==> config.mk <==
export PLATFORM = asap7
export DESIGN_NAME = fp_mul_rr_scheduler_flat
export DESIGN_NICKNAME = d
export VERILOG_FILES = /design/src/rtl/fp_mul_rr_scheduler_if.sv /design/src/rtl/fp_mul_rr_scheduler.sv /design/src/flat_wrapper.sv
export SDC_FILE = /design/constraint.sdc
export NUM_CORES = 1
export LEC_CHECK = 0
export ABC_CLOCK_PERIOD_IN_PS = 430
export BUFFER_PORTS_ARGS = -buffer_cell BUFx2_ASAP7_75t_R
export CAP_MARGIN = 10
export CORE_UTILIZATION = 45
export CORNER = BC
export CTS_CLUSTER_SIZE = 40
export DETAILED_ROUTE_END_ITERATION = 6
export GPL_TIMING_DRIVEN = 0
export PLACE_DENSITY_LB_ADDON = 0.15
export SETUP_SLACK_MARGIN = 15.0
export SLEW_MARGIN = 5
export SYNTH_ARGS = -nofsm -noshare
export SYNTH_HDL_FRONTEND = slang
export SYNTH_SLANG_ARGS = --single-unit
==> constraint.sdc <==
# times in ps, capacitances in fF
create_clock -name clk -period 430 [get_ports clk]
set_input_delay 86 -clock clk [delete_from_list [all_inputs] [get_ports clk]]
set_output_delay 86 -clock clk [all_outputs]
set_load 5 [all_outputs]
==> src/rtl/fp_mul_rr_scheduler_if.sv <==
// Requester-side bus of fp_mul_rr_scheduler: operand handshake and tagged response.
// master = requesters, slave = scheduler.
interface fp_mul_rr_scheduler_if #(
  parameter int DATA_WIDTH = 32,
  parameter int NUM_REQ    = 2
);
  logic [NUM_REQ-1:0]            req_valid;
  logic [NUM_REQ-1:0]            req_ready;
  logic [NUM_REQ*DATA_WIDTH-1:0] req_a;
  logic [NUM_REQ*DATA_WIDTH-1:0] req_b;
  logic [NUM_REQ-1:0]            rsp_valid;
  logic [DATA_WIDTH-1:0]         rsp_data;

  modport master (
    output req_valid, req_a, req_b,
    input  req_ready, rsp_valid, rsp_data
  );

  modport slave (
    input  req_valid, req_a, req_b,
    output req_ready, rsp_valid, rsp_data
  );
endinterface

==> src/rtl/fp_mul_rr_scheduler.sv <==
// fp_mul_rr_scheduler: shares one float multiplier between NUM_REQ requesters.
// Define FP_MUL_SCHED_FIXED_PRIO_EN for fixed lowest-index priority (default: round-robin).
module fp_mul_rr_scheduler #(
  parameter int DATA_WIDTH = 32,
  parameter int M          = 23,
  parameter int E          = 8,
  parameter int NUM_REQ    = 2,
  parameter int LAT        = 2
) (
  input  logic                     clk,
  input  logic                     rst_n,
  input  logic                     flush,
  fp_mul_rr_scheduler_if.slave     bus,
  output logic [DATA_WIDTH-1:0]    mul_in1,
  output logic [DATA_WIDTH-1:0]    mul_in2,
  input  logic [DATA_WIDTH-1:0]    mul_out,
  output logic [$clog2(LAT+1)-1:0] inflight
);
  localparam int IW = $clog2(NUM_REQ);
  localparam int CW = $clog2(LAT+1);

  if (1 + E + M != DATA_WIDTH) begin : g_fmt_chk
    $error("DATA_WIDTH must equal 1+E+M");
  end

  logic [NUM_REQ-1:0]    gnt;
  logic [IW-1:0]         gnt_idx;
  logic [IW-1:0]         cand;
  logic                  found;
  logic                  acc;
  logic                  v0;
  logic [IW-1:0]         t0;
  logic                  last_v;
  logic [IW-1:0]         last_t;
  logic [DATA_WIDTH-1:0] last_d;

`ifndef FP_MUL_SCHED_FIXED_PRIO_EN
  logic [IW-1:0] ptr;
`endif

  always_comb begin
    found   = 1'b0;
    gnt_idx = '0;
    cand    = '0;
    for (int k = 0; k < NUM_REQ; k++) begin
`ifdef FP_MUL_SCHED_FIXED_PRIO_EN
      cand = IW'(k);
`else
      cand = IW'((int'(ptr) + k) % NUM_REQ);
`endif
      if (!found && bus.req_valid[cand]) begin
        found   = 1'b1;
        gnt_idx = cand;
      end
    end
  end

  assign acc = found & ~flush;

  always_comb begin
    gnt = '0;
    if (acc) gnt[gnt_idx] = 1'b1;
  end

  assign bus.req_ready = gnt;

`ifndef FP_MUL_SCHED_FIXED_PRIO_EN
  always_ff @(posedge clk or negedge rst_n) begin
    if (!rst_n) begin
      ptr <= '0;
    end else if (acc) begin
      ptr <= (gnt_idx == IW'(NUM_REQ-1)) ? '0 : gnt_idx + IW'(1);
    end
  end
`endif

  // operand regs only load on accept so the multiplier inputs stay quiet
  always_ff @(posedge clk or negedge rst_n) begin
    if (!rst_n) begin
      v0      <= 1'b0;
      t0      <= '0;
      mul_in1 <= '0;
      mul_in2 <= '0;
    end else begin
      v0 <= acc;
      if (acc) begin
        t0      <= gnt_idx;
        mul_in1 <= bus.req_a[gnt_idx*DATA_WIDTH +: DATA_WIDTH];
        mul_in2 <= bus.req_b[gnt_idx*DATA_WIDTH +: DATA_WIDTH];
      end
    end
  end

  if (LAT == 1) begin : g_lat1
    assign last_v = v0;
    assign last_t = t0;
    assign last_d = v0 ? mul_out : '0;
  end else begin : g_pipe
    logic [LAT-1:1]        vs;
    logic [IW-1:0]         ts [LAT-1:1];
    logic [DATA_WIDTH-1:0] ds [LAT-1:1];

    always_ff @(posedge clk or negedge rst_n) begin
      if (!rst_n) begin
        vs <= '0;
        for (int s = 1; s < LAT; s++) begin
          ts[s] <= '0;
          ds[s] <= '0;
        end
      end else begin
        vs[1] <= v0 & ~flush;
        if (v0) begin
          ts[1] <= t0;
          ds[1] <= mul_out;
        end
        for (int s = 2; s < LAT; s++) begin
          vs[s] <= vs[s-1] & ~flush;
          if (vs[s-1]) begin
            ts[s] <= ts[s-1];
            ds[s] <= ds[s-1];
          end
        end
      end
    end

    assign last_v = vs[LAT-1];
    assign last_t = ts[LAT-1];
    assign last_d = ds[LAT-1];
  end

  always_comb begin
    bus.rsp_valid = '0;
    if (last_v) bus.rsp_valid[last_t] = 1'b1;
  end

  assign bus.rsp_data = last_d;

  always_ff @(posedge clk or negedge rst_n) begin
    if (!rst_n) begin
      inflight <= '0;
    end else if (flush) begin
      inflight <= '0;
    end else if (acc && !last_v) begin
      inflight <= inflight + CW'(1);
    end else if (!acc && last_v) begin
      inflight <= inflight - CW'(1);
    end
  end
endmodule
==> src/flat_wrapper.sv <==
// flat-port wrapper written by rule: the top's interface ports become plain ports
module fp_mul_rr_scheduler_flat 
#(
  parameter int DATA_WIDTH = 32,
  parameter int M          = 23,
  parameter int E          = 8,
  parameter int NUM_REQ    = 2,
  parameter int LAT        = 2
)
  (clk, rst_n, flush, mul_in1, mul_in2, mul_out, inflight, bus_req_valid, bus_req_a, bus_req_b, bus_req_ready, bus_rsp_valid, bus_rsp_data);
  fp_mul_rr_scheduler_if #(.DATA_WIDTH(DATA_WIDTH), .NUM_REQ(NUM_REQ)) bus_i ();
  input  logic clk;
  input  logic rst_n;
  input  logic flush;
  output logic [DATA_WIDTH-1:0] mul_in1;
  output logic [DATA_WIDTH-1:0] mul_in2;
  input  logic [DATA_WIDTH-1:0] mul_out;
  output logic [$clog2(LAT+1)-1:0] inflight;
  input wire logic [$bits(bus_i.req_valid)-1:0] bus_req_valid;
  input wire logic [$bits(bus_i.req_a)-1:0] bus_req_a;
  input wire logic [$bits(bus_i.req_b)-1:0] bus_req_b;
  output wire logic [$bits(bus_i.req_ready)-1:0] bus_req_ready;
  output wire logic [$bits(bus_i.rsp_valid)-1:0] bus_rsp_valid;
  output wire logic [$bits(bus_i.rsp_data)-1:0] bus_rsp_data;
  assign bus_i.req_valid = bus_req_valid;
  assign bus_i.req_a = bus_req_a;
  assign bus_i.req_b = bus_req_b;
  assign bus_req_ready = bus_i.req_ready;
  assign bus_rsp_valid = bus_i.rsp_valid;
  assign bus_rsp_data = bus_i.rsp_data;
  fp_mul_rr_scheduler #(.DATA_WIDTH(DATA_WIDTH), .M(M), .E(E), .NUM_REQ(NUM_REQ), .LAT(LAT)) u_core (.clk(clk), .rst_n(rst_n), .flush(flush), .bus(bus_i), .mul_in1(mul_in1), .mul_in2(mul_in2), .mul_out(mul_out), .inflight(inflight));
endmodule
== Word level (Yosys, flattened, before mapping) ==
Cells that the tools add are included.

* Memory bits (writable): 0
* Logic and storage cells: 51
* Latch bits: 0
* Memory bits (read-only): 0
* Flip-flop bits (word level): 103
* Memories kept: 0

* Reduce and logical (&&, ||, !) cells: 9
* Multiplexer cells: 18
* Equal/unequal tests: 0
* Bitwise gates (word level): 3
* Order comparisons: 6
* Multiply operators: 0
* Shift-type cells: 2
* Div/mod/pow operators: 0
* Add/sub/neg operators: 4

{| class="wikitable"
|+ Operators by type and width
! operator !! number
|-
| 64-bit by 7-bit indexed part select with 32-bit output || 2
|-
| 1-bit two-way mux || 11
|-
| 2-bit two-way mux || 5
|-
| 1-bit by 2-bit < comparator with 1-bit output (second input constant) || 4
|-
| 1-bit logical AND || 5
|-
| 1-bit zero test || 3
|-
| 3-bit nonzero test || 1
|-
| 1-bit adder (second input constant) || 2
|-
| 2-bit by 1-bit adder with 2-bit output (second input constant) || 1
|-
| 1-bit AND || 2
|-
| 1-bit demux with 1-bit select || 2
|-
| 1-bit >= comparator (second input constant) || 2
|-
| 2-bit by 1-bit subtractor with 2-bit output (second input constant) || 1
|-
| 1-bit NOT || 1
|}

== Longest topological paths before layout ==
Gate-level depths: netlist (run 1).

* Depth in word-level cells: 12
* Gate-level depth with buffers: 5
* Depth with buffers taken out: 4

== Worst setup path after synthesis (run 1) ==
OpenSTA, ideal clock, no wires.

* Kind: in2out
* Start: input bus_req_valid[1]
* End: output bus_req_ready[1]
* Slack: 185.3 ps
* Data arrival time: 158.7 ps
* Stages on the path: 4
* Data required time: 344.0 ps
* Path through: BUFx3 > AND3x1 > BUFx3 > BUFx4f

* Longest elaborated chain between the ends: 11

{| class="wikitable"
|+ RTL lines
! what !! line !! RTL
|-
| from (decl) || flat_wrapper.sv:19 || <nowiki>input wire logic [$bits(bus_i.req_valid)-1:0] bus_req_valid;</nowiki>
|-
| 1-bit two-way mux (implied by the code) (2 in series) || fp_mul_rr_scheduler.sv:51 || <nowiki>if (!found && bus.req_valid[cand]) begin</nowiki>
|-
| 1-bit two-way mux || fp_mul_rr_scheduler.sv:51 ||
|-
| 1-bit zero test || fp_mul_rr_scheduler.sv:51 ||
|-
| 1-bit logical AND || fp_mul_rr_scheduler.sv:51 ||
|-
| 1-bit two-way mux || fp_mul_rr_scheduler.sv:51 ||
|-
| 1-bit by 2-bit < comparator with 1-bit output (implied by the code) or 1-bit >= comparator (tied branches) || fp_mul_rr_scheduler.sv:62 || <nowiki>if (acc) gnt[gnt_idx] = 1'b1;</nowiki>
|-
| 1-bit logical AND (implied by the code) || fp_mul_rr_scheduler.sv:62 ||
|-
| 1-bit two-way mux (implied by the code) || fp_mul_rr_scheduler.sv:62 ||
|-
| 1-bit demux with 1-bit select || fp_mul_rr_scheduler.sv:62 ||
|-
| 2-bit two-way mux (*) || fp_mul_rr_scheduler.sv:62 ||
|-
| to (decl) || flat_wrapper.sv:22 || <nowiki>output wire logic [$bits(bus_i.req_ready)-1:0] bus_req_ready;</nowiki>
|}

Mark *: on every way between the ends. The rest lies on a longest branch, timed or not. The select of a mux whose other input is x is not followed.

== Worst setup path after layout (run 1) ==
* Start: register u_core.ptr
* End: output bus_req_ready[1]

* Longest elaborated chain between the ends: 11

{| class="wikitable"
|+ RTL lines
! what !! line !! RTL
|-
| from (decl) || fp_mul_rr_scheduler.sv:38 || <nowiki>logic [IW-1:0] ptr;</nowiki>
|-
| from (signal assigned) || fp_mul_rr_scheduler.sv:72 || <nowiki>ptr <= (gnt_idx == IW'(NUM_REQ-1)) ? '0 : gnt_idx + IW'(1);</nowiki>
|-
| 1-bit two-way mux (implied by the code) (2 in series) || fp_mul_rr_scheduler.sv:51 ||
|-
| 1-bit two-way mux || fp_mul_rr_scheduler.sv:51 ||
|-
| 1-bit zero test || fp_mul_rr_scheduler.sv:51 ||
|-
| 1-bit logical AND || fp_mul_rr_scheduler.sv:51 ||
|-
| 1-bit two-way mux || fp_mul_rr_scheduler.sv:51 ||
|-
| 1-bit by 2-bit < comparator with 1-bit output (implied by the code) or 1-bit >= comparator (tied branches) || fp_mul_rr_scheduler.sv:62 ||
|-
| 1-bit logical AND (implied by the code) || fp_mul_rr_scheduler.sv:62 ||
|-
| 1-bit two-way mux (implied by the code) || fp_mul_rr_scheduler.sv:62 ||
|-
| 1-bit demux with 1-bit select || fp_mul_rr_scheduler.sv:62 ||
|-
| 2-bit two-way mux (*) || fp_mul_rr_scheduler.sv:62 ||
|}

Marked as above.

==> results of run 1 <==
==> layout by cell type, fill, tap and decap left out, drive strengths merged, types with 2 or more instances in the layout <==
| cell type | synthesis | routed |
|---|---|---|
| BUF | 30 | 310 |
| NAND2 | 4 | 4 |
| OA21 | 16 | 16 |
| AOI21 | 2 | 2 |
| DFFASRHQN | 103 | 103 |
| NOR2 | 3 | 3 |
| AND2 | 50 | 50 |
| AO221 | 15 | 15 |
| AO21 | 34 | 34 |
| AO222 | 49 | 49 |
| TIEHI | 1 | 103 |
| INV | 103 | 104 |
==> worst min path at each step <==
stage / to / cells after the start
6_report: u_core.g_pipe.vs$_DFF_PN0_ / 2
4_1_cts: u_core.g_pipe.vs$_DFF_PN0_ / 2
3_5_place_dp: u_core.ptr$_DFFE_PN0P_ / 1
3_3_place_gp: u_core.ptr$_DFFE_PN0P_ / 1
2_1_floorplan: u_core.ptr$_DFFE_PN0P_ / 1
5_1_grt: u_core.g_pipe.vs$_DFF_PN0_ / 2
==> where the power goes <==
group | switching [W] | internal (W)
clock network | 0.000109 | 0.0000731
registers | 0.0000174 | 0.000358
logic | 0.000200 | 0.000158
==> flip-flops by register name, summed over array words and instances (netlist names) <==
name and cells:
u_core.inflight 2, u_core.g_pipe.vs 1, u_core.ptr 1, u_core.bus.rsp_data 32, u_core.t0 1, u_core.mul_in2 32
u_core.v0 1, u_core.g_pipe.ts 1, u_core.mul_in1 32
==> area by class of cell <==
| class | instances | area [um2] |
|---|---|---|
| clock inverter | 1 | 0.0729 |
| buffer | 30 | 2.80 |
| tie | 103 | 4.51 |
| inverter | 103 | 4.51 |
| multi-input combinational | 180 | 21.6 |
| tap | 90 | 2.62 |
| fill | 822 | 52.5 |
| sequential | 103 | 39.0 |
| clock buffer | 12 | 1.30 |
| timing repair buffer | 268 | 20.0 |
==> stage by stage <==
| step | hold slack (ps) | std cells | worst slack [ps] |
|---|---|---|---|
| final | 43.8 | 890 | 134 |
| after detailed placement | 45.0 | 877 | 135 |
| after floorplan | 43.3 | 519 | 185 |
| after CTS | 42.1 | 890 | 133 |
| after global routing | 40.0 | 890 | 125 |
| after global placement | 45.0 | 875 | 134 |
==> worst max-delay path, cell delays in order, from the launching register on <==
cell         delay, ps
DFFASRHQNx1         53
NAND2x2             24
AND3x1              20
BUFx3               19
BUFx4f              21
BUFx2               22
==> metal layers <==
metal / global-route usage, % / routed length, um / share of wire [%] / vias to the layer above
M7: 0 / 0 / 0 / -
M4: 4.34 / 225 / 12 / 168
M5: 7.07 / 183 / 10 / 0
M3: 19.6 / 790 / 44 / 543
M2: 22.7 / 606 / 34 / 2933
M1: - / - / - / 2075
M6: 0 / 0 / 0 / 0
==> cells by family (layout without fill, tap and decap cells) <==
group	after synthesis	after routing	share of synthesized area, %
AOI/OAI and AO/OA	116	116	23.0
other	1	103	0.0644
and+or+nand+nor	62	62	8.32
buffers and inverters	133	414	10.7
xor gates and xnor gates	2	2	0.472
DFF	103	103	57.4
==> metrics, run 1 <==
outcome=finished clean; critical path class=reg -> out; # clock sinks=103; clock slew at reported path FFs=20 ps; DP HPWL=1470 um; LEAKAGE=42.5 nW; share of layout cells above drive strength 1=53.9%; Routed Antenna Nets=0; CTS tree=built; io pins=267; Clock Tree Root=BUFx4; fin crit period=296 ps; Final Setup Violations=0; n_diodes=0; Max Clock Freq=3370 MHz; vias per cell=6.43; pin count of the biggest net entering global routing=37; FF-to-FF Start=u_core.ptr$_DFFE_PN0P_; Worst R2R End=u_core.mul_in1[5]$_DFFE_PN0P_; Final nets=963; Slew Viols, Final=0; Post-Place Cell Area=95.1 um2; clk buf depth=2; crit share post-route=68.9%; # rows=45; global route overflow=0; max cap viols=0; Synth async-reset ratio=100%; Fin Setup TNS=0 ps; WL final=1810 um; post-route cell area=96.5 um2; Critical Path Source=u_core.ptr$_DFFE_PN0P_; Critical Path RT=344 ps; GP Congestion=0.611; Die Wd=14.3 um; CTS buffer count=9; WL per Instance=2.03 um; CP max FO=10; r2r worst-path depth=5; global-route wire length before repair=2820 um; number of global-route vias before repair=5672; CP arrival=210 ps; Seq/Total Area, Yosys=57.4%; clk_skew=3.05 ps; GRT Util Overall=10.8%; RSZ-0062 raised after global routing=no; crit path capture type=primary output; Core Box Area=149 um2; most area-hungry cell type in the Yosys netlist=DFFASRHQNx1; post-synth cell types=24; largest cells by area after synthesis=DFFASRHQNx1, AO222x2, INVx1; Core Util, Final=64.8%; pwr dens=9490 nW/um2; reg2reg setup slack=253 ps; DRC violation count after routing=0; 1st-pass router iterations=6; Post-CTS Repair Setup Buffers=0; HP Start=flush; area of the mapped netlist=68.0 um2; final hold vios=0; Least-Margin Pin Slew=122 ps; worst hold path class=in -> reg; syn avg cell area=0.163 um2; I/O Buffers=266; H-tree depth=3; Initial Util=45.6%; critical path endpoint=bus_req_ready[1]; post-synth top area share=57.4%; die area=204 um2; Mapped Cells=417; hold buffers post-CTS=0; Die Ht=14.3 um; Yosys warning count=1; Post-synth top cells=DFFASRHQNx1, INVx1, AND2x2; worst vdd ir=2330 uV; CTS resizes=0; total power=0.000916 W; CP startpoint kind=flop; clock latency on the worst-skew pair=48 ps; top_reg_cell synth=DFFASRHQNx1; Initial DRC Count=306; max_slew headroom=61.9%; FF+latch count, synth=103; area grow syn2layout=41.9%; Vias=5719
(Power assumes the default switching activity.)
==> run 2, diff against run 1 <==
--- a/config.mk
+++ b/config.mk
@@ -5,7 +5,7 @@
 export SDC_FILE = /design/constraint.sdc
 export NUM_CORES = 1
 export LEC_CHECK = 0
-export ABC_CLOCK_PERIOD_IN_PS = 430
+export ABC_CLOCK_PERIOD_IN_PS = 290
 export BUFFER_PORTS_ARGS = -buffer_cell BUFx2_ASAP7_75t_R
 export CAP_MARGIN = 10
 export CORE_UTILIZATION = 45
==> constraint.sdc (replaced) <==
# times in ps, capacitances in fF
create_clock -name clk -period 290 [get_ports clk]
set_input_delay 58 -clock clk [delete_from_list [all_inputs] [get_ports clk]]
set_output_delay 58 -clock clk [all_outputs]
set_load 5 [all_outputs]
==> run 2 against run 1 <==
  * Register-to-register slack got worse by 140 ps
  * Clock skew barely moved
  * Critical path type unchanged
  * First-iteration DRC count fell by 3.9%
  * Core utilization rose by 0.059 points
  * Flip-flop and latch count did not move
==> metrics, run 2 (synthesis gave the netlist of run 1 again) <==
outcome=finished clean (unchanged); io pins=267 (unchanged); n_diodes=0 (unchanged); CP arrival=208 ps (was 210 ps); Initial Util=45.6% (unchanged); number of global-route vias before repair=5672 (unchanged); Clock Power Share=19.9% (about the same); final hold slack=15.9 ps (was 43.8 ps); critical path class=reg -> out (unchanged); Fin Setup TNS=0 ps (unchanged); r2r worst-path depth=5 (unchanged); HP Start=flush (unchanged); Internal=0.000873 W (was 0.000588 W); hold path depth=2 (unchanged); reg2reg setup slack=116 ps (was 253 ps); area grow syn2layout=42.0% (was 41.9%); Die Ht=14.3 um (unchanged); Final nets=964 (was 963); max cap viols=0 (unchanged); H-tree depth=3 (unchanged); crit path capture type=primary output (unchanged); Critical Path RT=232 ps (was 344 ps); Worst Hold End=u_core.g_pipe.vs$_DFF_PN0_ (unchanged); M2 wire length=612 um (was 606 um); clock slew at reported path FFs=20 ps (about the same); final hold vios=0 (unchanged); switching part of the total=35.7% (about the same); FF-to-FF Start=u_core.ptr$_DFFE_PN0P_ (unchanged); CTS resizes=0 (unchanged); clock latency on the worst-skew pair=48 ps (about the same); Routed Antenna Nets=0 (unchanged); Clock Tree Root=BUFx4 (unchanged); Least-Margin Pin Slew=121 ps (was 122 ps); vias per cell=6.43 (about the same); most common cell after layout, fill and taps aside=BUFx2 (unchanged); Slew Viols, Final=0 (unchanged); die area=204 um2 (unchanged); I/O Buffers=266 (unchanged); M4 WL post-DR=221 um (was 225 um); share of layout cells above drive strength 1=53.9% (about the same); crit share post-route=91.7%; CTS buffer count=9 (unchanged); # rows=45 (unchanged); LEAKAGE=42.6 nW (was 42.5 nW); Final Setup Violations=0 (unchanged); worst vdd ir=3460 uV (was 2330 uV); # clock sinks=103 (unchanged); GRT Util Overall=10.8% (unchanged); Worst R2R End=u_core.mul_in1[5]$_DFFE_PN0P_ (unchanged); Core Box Area=149 um2 (unchanged); Max Clock Freq=3760 MHz; 1st-pass router iterations=6 (unchanged); pin count of the biggest net entering global routing=37 (unchanged); RSZ-0062 raised after global routing=no (unchanged); pwr dens=14100 nW/um2 (was 9490 nW/um2); clk buf depth=2 (unchanged); M3 WL=792 um (was 790 um); fin crit period=266 ps; CP max FO=10 (unchanged); max_slew headroom=62.3% (was 61.9%); part of the power in combinational logic=39.2% (was 39.1%); worst hold path class=in -> reg (unchanged); Initial DRC Count=294 (was 306); WL final=1810 um (about the same); Switch Pwr=0.000485 W (was 0.000327 W); DP HPWL=1470 um (unchanged); CP startpoint kind=flop (unchanged); GP Congestion=0.611 (unchanged); most frequent cells in the layout=BUFx2, INVx1, DFFASRHQNx1, TIEHIx1, AND2x2 (unchanged); clk_skew=3.08 ps (was 3.05 ps); global-route wire length before repair=2820 um (unchanged); global route overflow=0 (unchanged); CTS tree=built (unchanged); WL per Instance=2.03 um (about the same); Vias=5727 (was 5719); DRC violation count after routing=0 (unchanged); sequential power share=40.9% (was 41.0%); Die Wd=14.3 um (unchanged)
## run 2: cell count changes in the layout (fill, tap and decap cells not counted), sizes merged
cell  delta
BUF      +1
## run 2: area by class of cell
class	instances	area (um2)
Fill cell	823	52.4
Tie cell	103	4.51
Clock inverter	1	0.0729
Clock buffer	12	1.30
Sequential cell	103	39.0
Multi-Input combinational cell	180	21.6
Inverter	103	4.51
Timing Repair Buffer	269	20.1
Tap cell	90	2.62
Buffer	30	2.80
## run 2: stage by stage
stage | setup slack, ps | total power, W | cells | utilization, % | cell area, um2
finish | 24.0 | 0.00136 | 891 | 64.8 | 96.5
global route | 16.6 | 0.00140 | 891 | 64.8 | 96.5
CTS | 20.9 | 0.00136 | 890 | 64.8 | 96.5
detailed placement | 51.1 | 0.00110 | 877 | 63.8 | 95.1
global placement | 50.3 | 0.00109 | 875 | 63.4 | 94.4
floorplan | 101 | 0.000919 | 519 | - | 72.4
## run 2: what timing repair did
action / CTS / global route
setup buffers: 0 / 1
hold buffers: 0 / 0
setup endpoints to repair: 0 / 1
## run 2: power by group through the flow
stage          Combinational (W)  Clock (W)  Sequential [W]
4_1_cts                 0.000532   0.000276        0.000557
3_3_place_gp            0.000522          0        0.000570
6_report                0.000532   0.000270        0.000556
2_1_floorplan           0.000354          0        0.000566
5_1_grt                 0.000552   0.000291        0.000559
3_5_place_dp            0.000530          0        0.000569
## run 2: worst max-delay path, stage by stage (launching register included)
cell and delay, ps:
DFFASRHQNx1 52, NAND2x2 23, AND3x1 20, BUFx3 19
BUFx4f 21, BUFx2 22
## run 2: per-layer routing
layer	global-route usage, %	vias to the layer above	part of all wire [%]
M7	0	-	0
M6	0	0	0
M5	7.07	0	10
M4	4.34	170	12
M3	19.6	528	44
M2	22.7	2952	34
M1	-	2077	-
## run 2: worst max-delay path by stage
stage	endpoint	slack (ps)	start	cells after the start
2_1_floorplan	bus_req_ready[1]	101	bus_req_valid[1]	4
6_report	bus_req_ready[1]	24	u_core.ptr$_DFFE_PN0P_	5
5_1_grt	bus_req_ready[1]	17	u_core.ptr$_DFFE_PN0P_	5
3_5_place_dp	bus_req_ready[0]	51	bus_req_valid[0]	6
3_3_place_gp	bus_req_ready[0]	50	bus_req_valid[0]	6
4_1_cts	bus_req_ready[1]	21	u_core.ptr$_DFFE_PN0P_	5
==> run 3, diff against run 2 <==
--- a/config.mk
+++ b/config.mk
@@ -12,7 +12,6 @@
 export CORNER = BC
 export CTS_CLUSTER_SIZE = 40
 export DETAILED_ROUTE_END_ITERATION = 6
-export GPL_TIMING_DRIVEN = 0
 export PLACE_DENSITY_LB_ADDON = 0.15
 export SETUP_SLACK_MARGIN = 15.0
 export SLEW_MARGIN = 5
==> run 3 against run 2 <==
  * Sequential power hardly changed
  * Final area down 2.5%
  * Clock skew shrank 0.42 ps
  * Critical path type unchanged
  * Largest power group unchanged
==> metrics, run 3 (synthesis gave the netlist of run 1 again) <==
global-route wire length before repair=2760 um (was 2820 um); RSZ-0062 raised after global routing=no (unchanged); vias per cell=6.39 (was 6.43); area grow syn2layout=38.5% (was 42.0%); # rows=45 (unchanged); pwr dens=14600 nW/um2 (was 14100 nW/um2); GRT Util Overall=10.6% (was 10.8%); Internal=0.000889 W (was 0.000873 W); max cap viols=0 (unchanged); sequential power share=40.4% (was 40.9%); Fin Setup TNS=0 ps (unchanged); LEAKAGE=40.5 nW (was 42.6 nW); Post-CTS Repair Setup Buffers=0 (unchanged); hold buffers post-CTS=0 (unchanged); pin count of the biggest net entering global routing=64 (was 37); CTS resizes=0 (unchanged); final hold slack=13.7 ps (was 15.9 ps); clock slew at reported path FFs=21 ps (was 20 ps); Vias=5545 (was 5727); Initial Util=45.6% (unchanged); total power=0.00138 W (was 0.00136 W); max_slew headroom=58.0% (was 62.3%); worst vdd ir=3750 uV (was 3460 uV); WL per Instance=2.04 um (was 2.03 um); register area=39.0 um2 (unchanged); Die Ht=14.3 um (unchanged); share of layout cells above drive strength 1=52.6% (was 53.9%); Slew Viols, Final=0 (unchanged); die area=204 um2 (unchanged); Final nets=939 (was 964); most frequent cells in the layout=BUFx2, INVx1, DFFASRHQNx1, TIEHIx1, AND2x2 (unchanged); CP arrival=182 ps (was 208 ps); part of the power in combinational logic=37.4% (was 39.2%); Die Wd=14.3 um (unchanged); io pins=267 (unchanged); CP startpoint kind=flop (unchanged); DRC violation count after routing=0 (unchanged); final hold vios=0 (unchanged); 1st-pass router iterations=4 (was 6); switching part of the total=35.4% (was 35.7%); global route overflow=0 (unchanged); placed insts=853 (was 877); n_diodes=0 (unchanged); worst hold path class=in -> reg (unchanged); M2 wire length=592 um (was 612 um); Core Box Area=149 um2 (unchanged); Clock Tree Root=BUFx4 (unchanged); Fillers=825 (was 823); setup ws final=49.8 ps (was 24.0 ps); GP Congestion=0.599 (was 0.611); DP HPWL=1380 um (was 1470 um); Final Setup Violations=0 (unchanged); Clock Power Share=22.3% (was 19.9%); clk_skew=2.66 ps (was 3.08 ps); H-tree depth=3 (unchanged); M3 WL=763 um (was 792 um); CP max FO=18 (was 10); Switch Pwr=0.000487 W (was 0.000485 W); multi-input logic area=21.6 um2 (unchanged); WL final=1770 um (was 1810 um); crit share post-route=82.8% (was 91.7%); outcome=finished clean (unchanged); CTS buffer count=9 (unchanged); Least-Margin Pin Slew=134 ps (was 121 ps); Critical Path RT=232 ps (about the same); Post-Layout Cell Count=868 (was 891); clock latency on the worst-skew pair=48 ps (about the same); Initial DRC Count=181 (was 294); Routed Antenna Nets=0 (unchanged); number of global-route vias before repair=5520 (was 5672); CTS tree=built (unchanged); crit path capture type=primary output (unchanged); clk buf depth=2 (unchanged); M4 WL post-DR=231 um (was 221 um); critical path class=reg -> out (unchanged); # clock sinks=103 (unchanged); most common cell after layout, fill and taps aside=BUFx2 (unchanged); Max Clock Freq=4160 MHz (was 3760 MHz); I/O Buffers=266 (unchanged); pre-CTS setup slack=59.7 ps (was 51.1 ps); fin crit period=240 ps (was 266 ps)
==> run 3: cell count changes in the layout (fill, tap and decap cells not counted) <==
cell     previous run  this run
BUFx3              12         7
BUFx8               0         2
BUFx6f              5         1
BUFx4f              2         0
INVx4               0         1
BUFx16f             2         0
BUFx2             280       267
==> run 3: per-layer routing <==
metal  vias to the layer above  global-route usage, %  share of wire, %
M7                           -                      0                 0
M6                           0                      0                 0
M5                           0                   7.55                11
M4                         156                   4.11                13
M3                         504                   18.6                43
M2                        2856                   22.6                33
M1                        2029                      -                 -
==> run 3: layout make-up <==
type | instances | area share [%]
clock buffer | 13 | 1.67
multi-input combinational | 180 | 22.9
inverter | 103 | 4.79
sequential | 103 | 41.5
clock inverter | 2 | 0.170
tap | 90 | 2.79
tie | 103 | 4.79
timing repair buffer | 274 | 21.4
==> run 3: critical path, stage by stage, from the launching register on <==
cell,delay [ps]
DFFASRHQNx1,54
NAND2x2,32
AND3x1,24
BUFx2,21
==> run 3: worst paths after layout <==
kind | startpoint | end | slack, ps | depth (start not counted)
max | u_core.ptr$_DFFE_PN0P_ | bus_req_ready[1] | 50 | 3
min reg2reg | u_core.ptr$_DFFE_PN0P_ | u_core.ptr$_DFFE_PN0P_ | 47 | 1
max in group asynchronous | rst_n | u_core.mul_in1[19]$_DFFE_PN0P_ | 226 | 2
min | flush | u_core.g_pipe.vs$_DFF_PN0_ | 14 | 2
max reg2reg | u_core.ptr$_DFFE_PN0P_ | u_core.mul_in2[17]$_DFFE_PN0P_ | 77 | 4
min in group asynchronous | rst_n | u_core.bus.rsp_data[17]$_DFFE_PN0P_ | 17 | 2
==> run 3: power by group through the flow <==
stage / clock network [W] / logic, W / registers (W)
CTS: 0.000311 / 0.000516 / 0.000556
floorplan: 0 / 0.000354 / 0.000566
finish: 0.000307 / 0.000514 / 0.000556
detailed placement: 0 / 0.000515 / 0.000569
global placement: 0 / 0.000510 / 0.000568
global route: 0.000325 / 0.000534 / 0.000559
==> run 3: per-stage QoR <==
step	cell area [um2]	util, %
floorplan	72.4	-
global placement	92.4	62.0
detailed placement	92.4	62.0
CTS	94.1	63.2
global route	94.1	63.2
finish	94.1	63.2
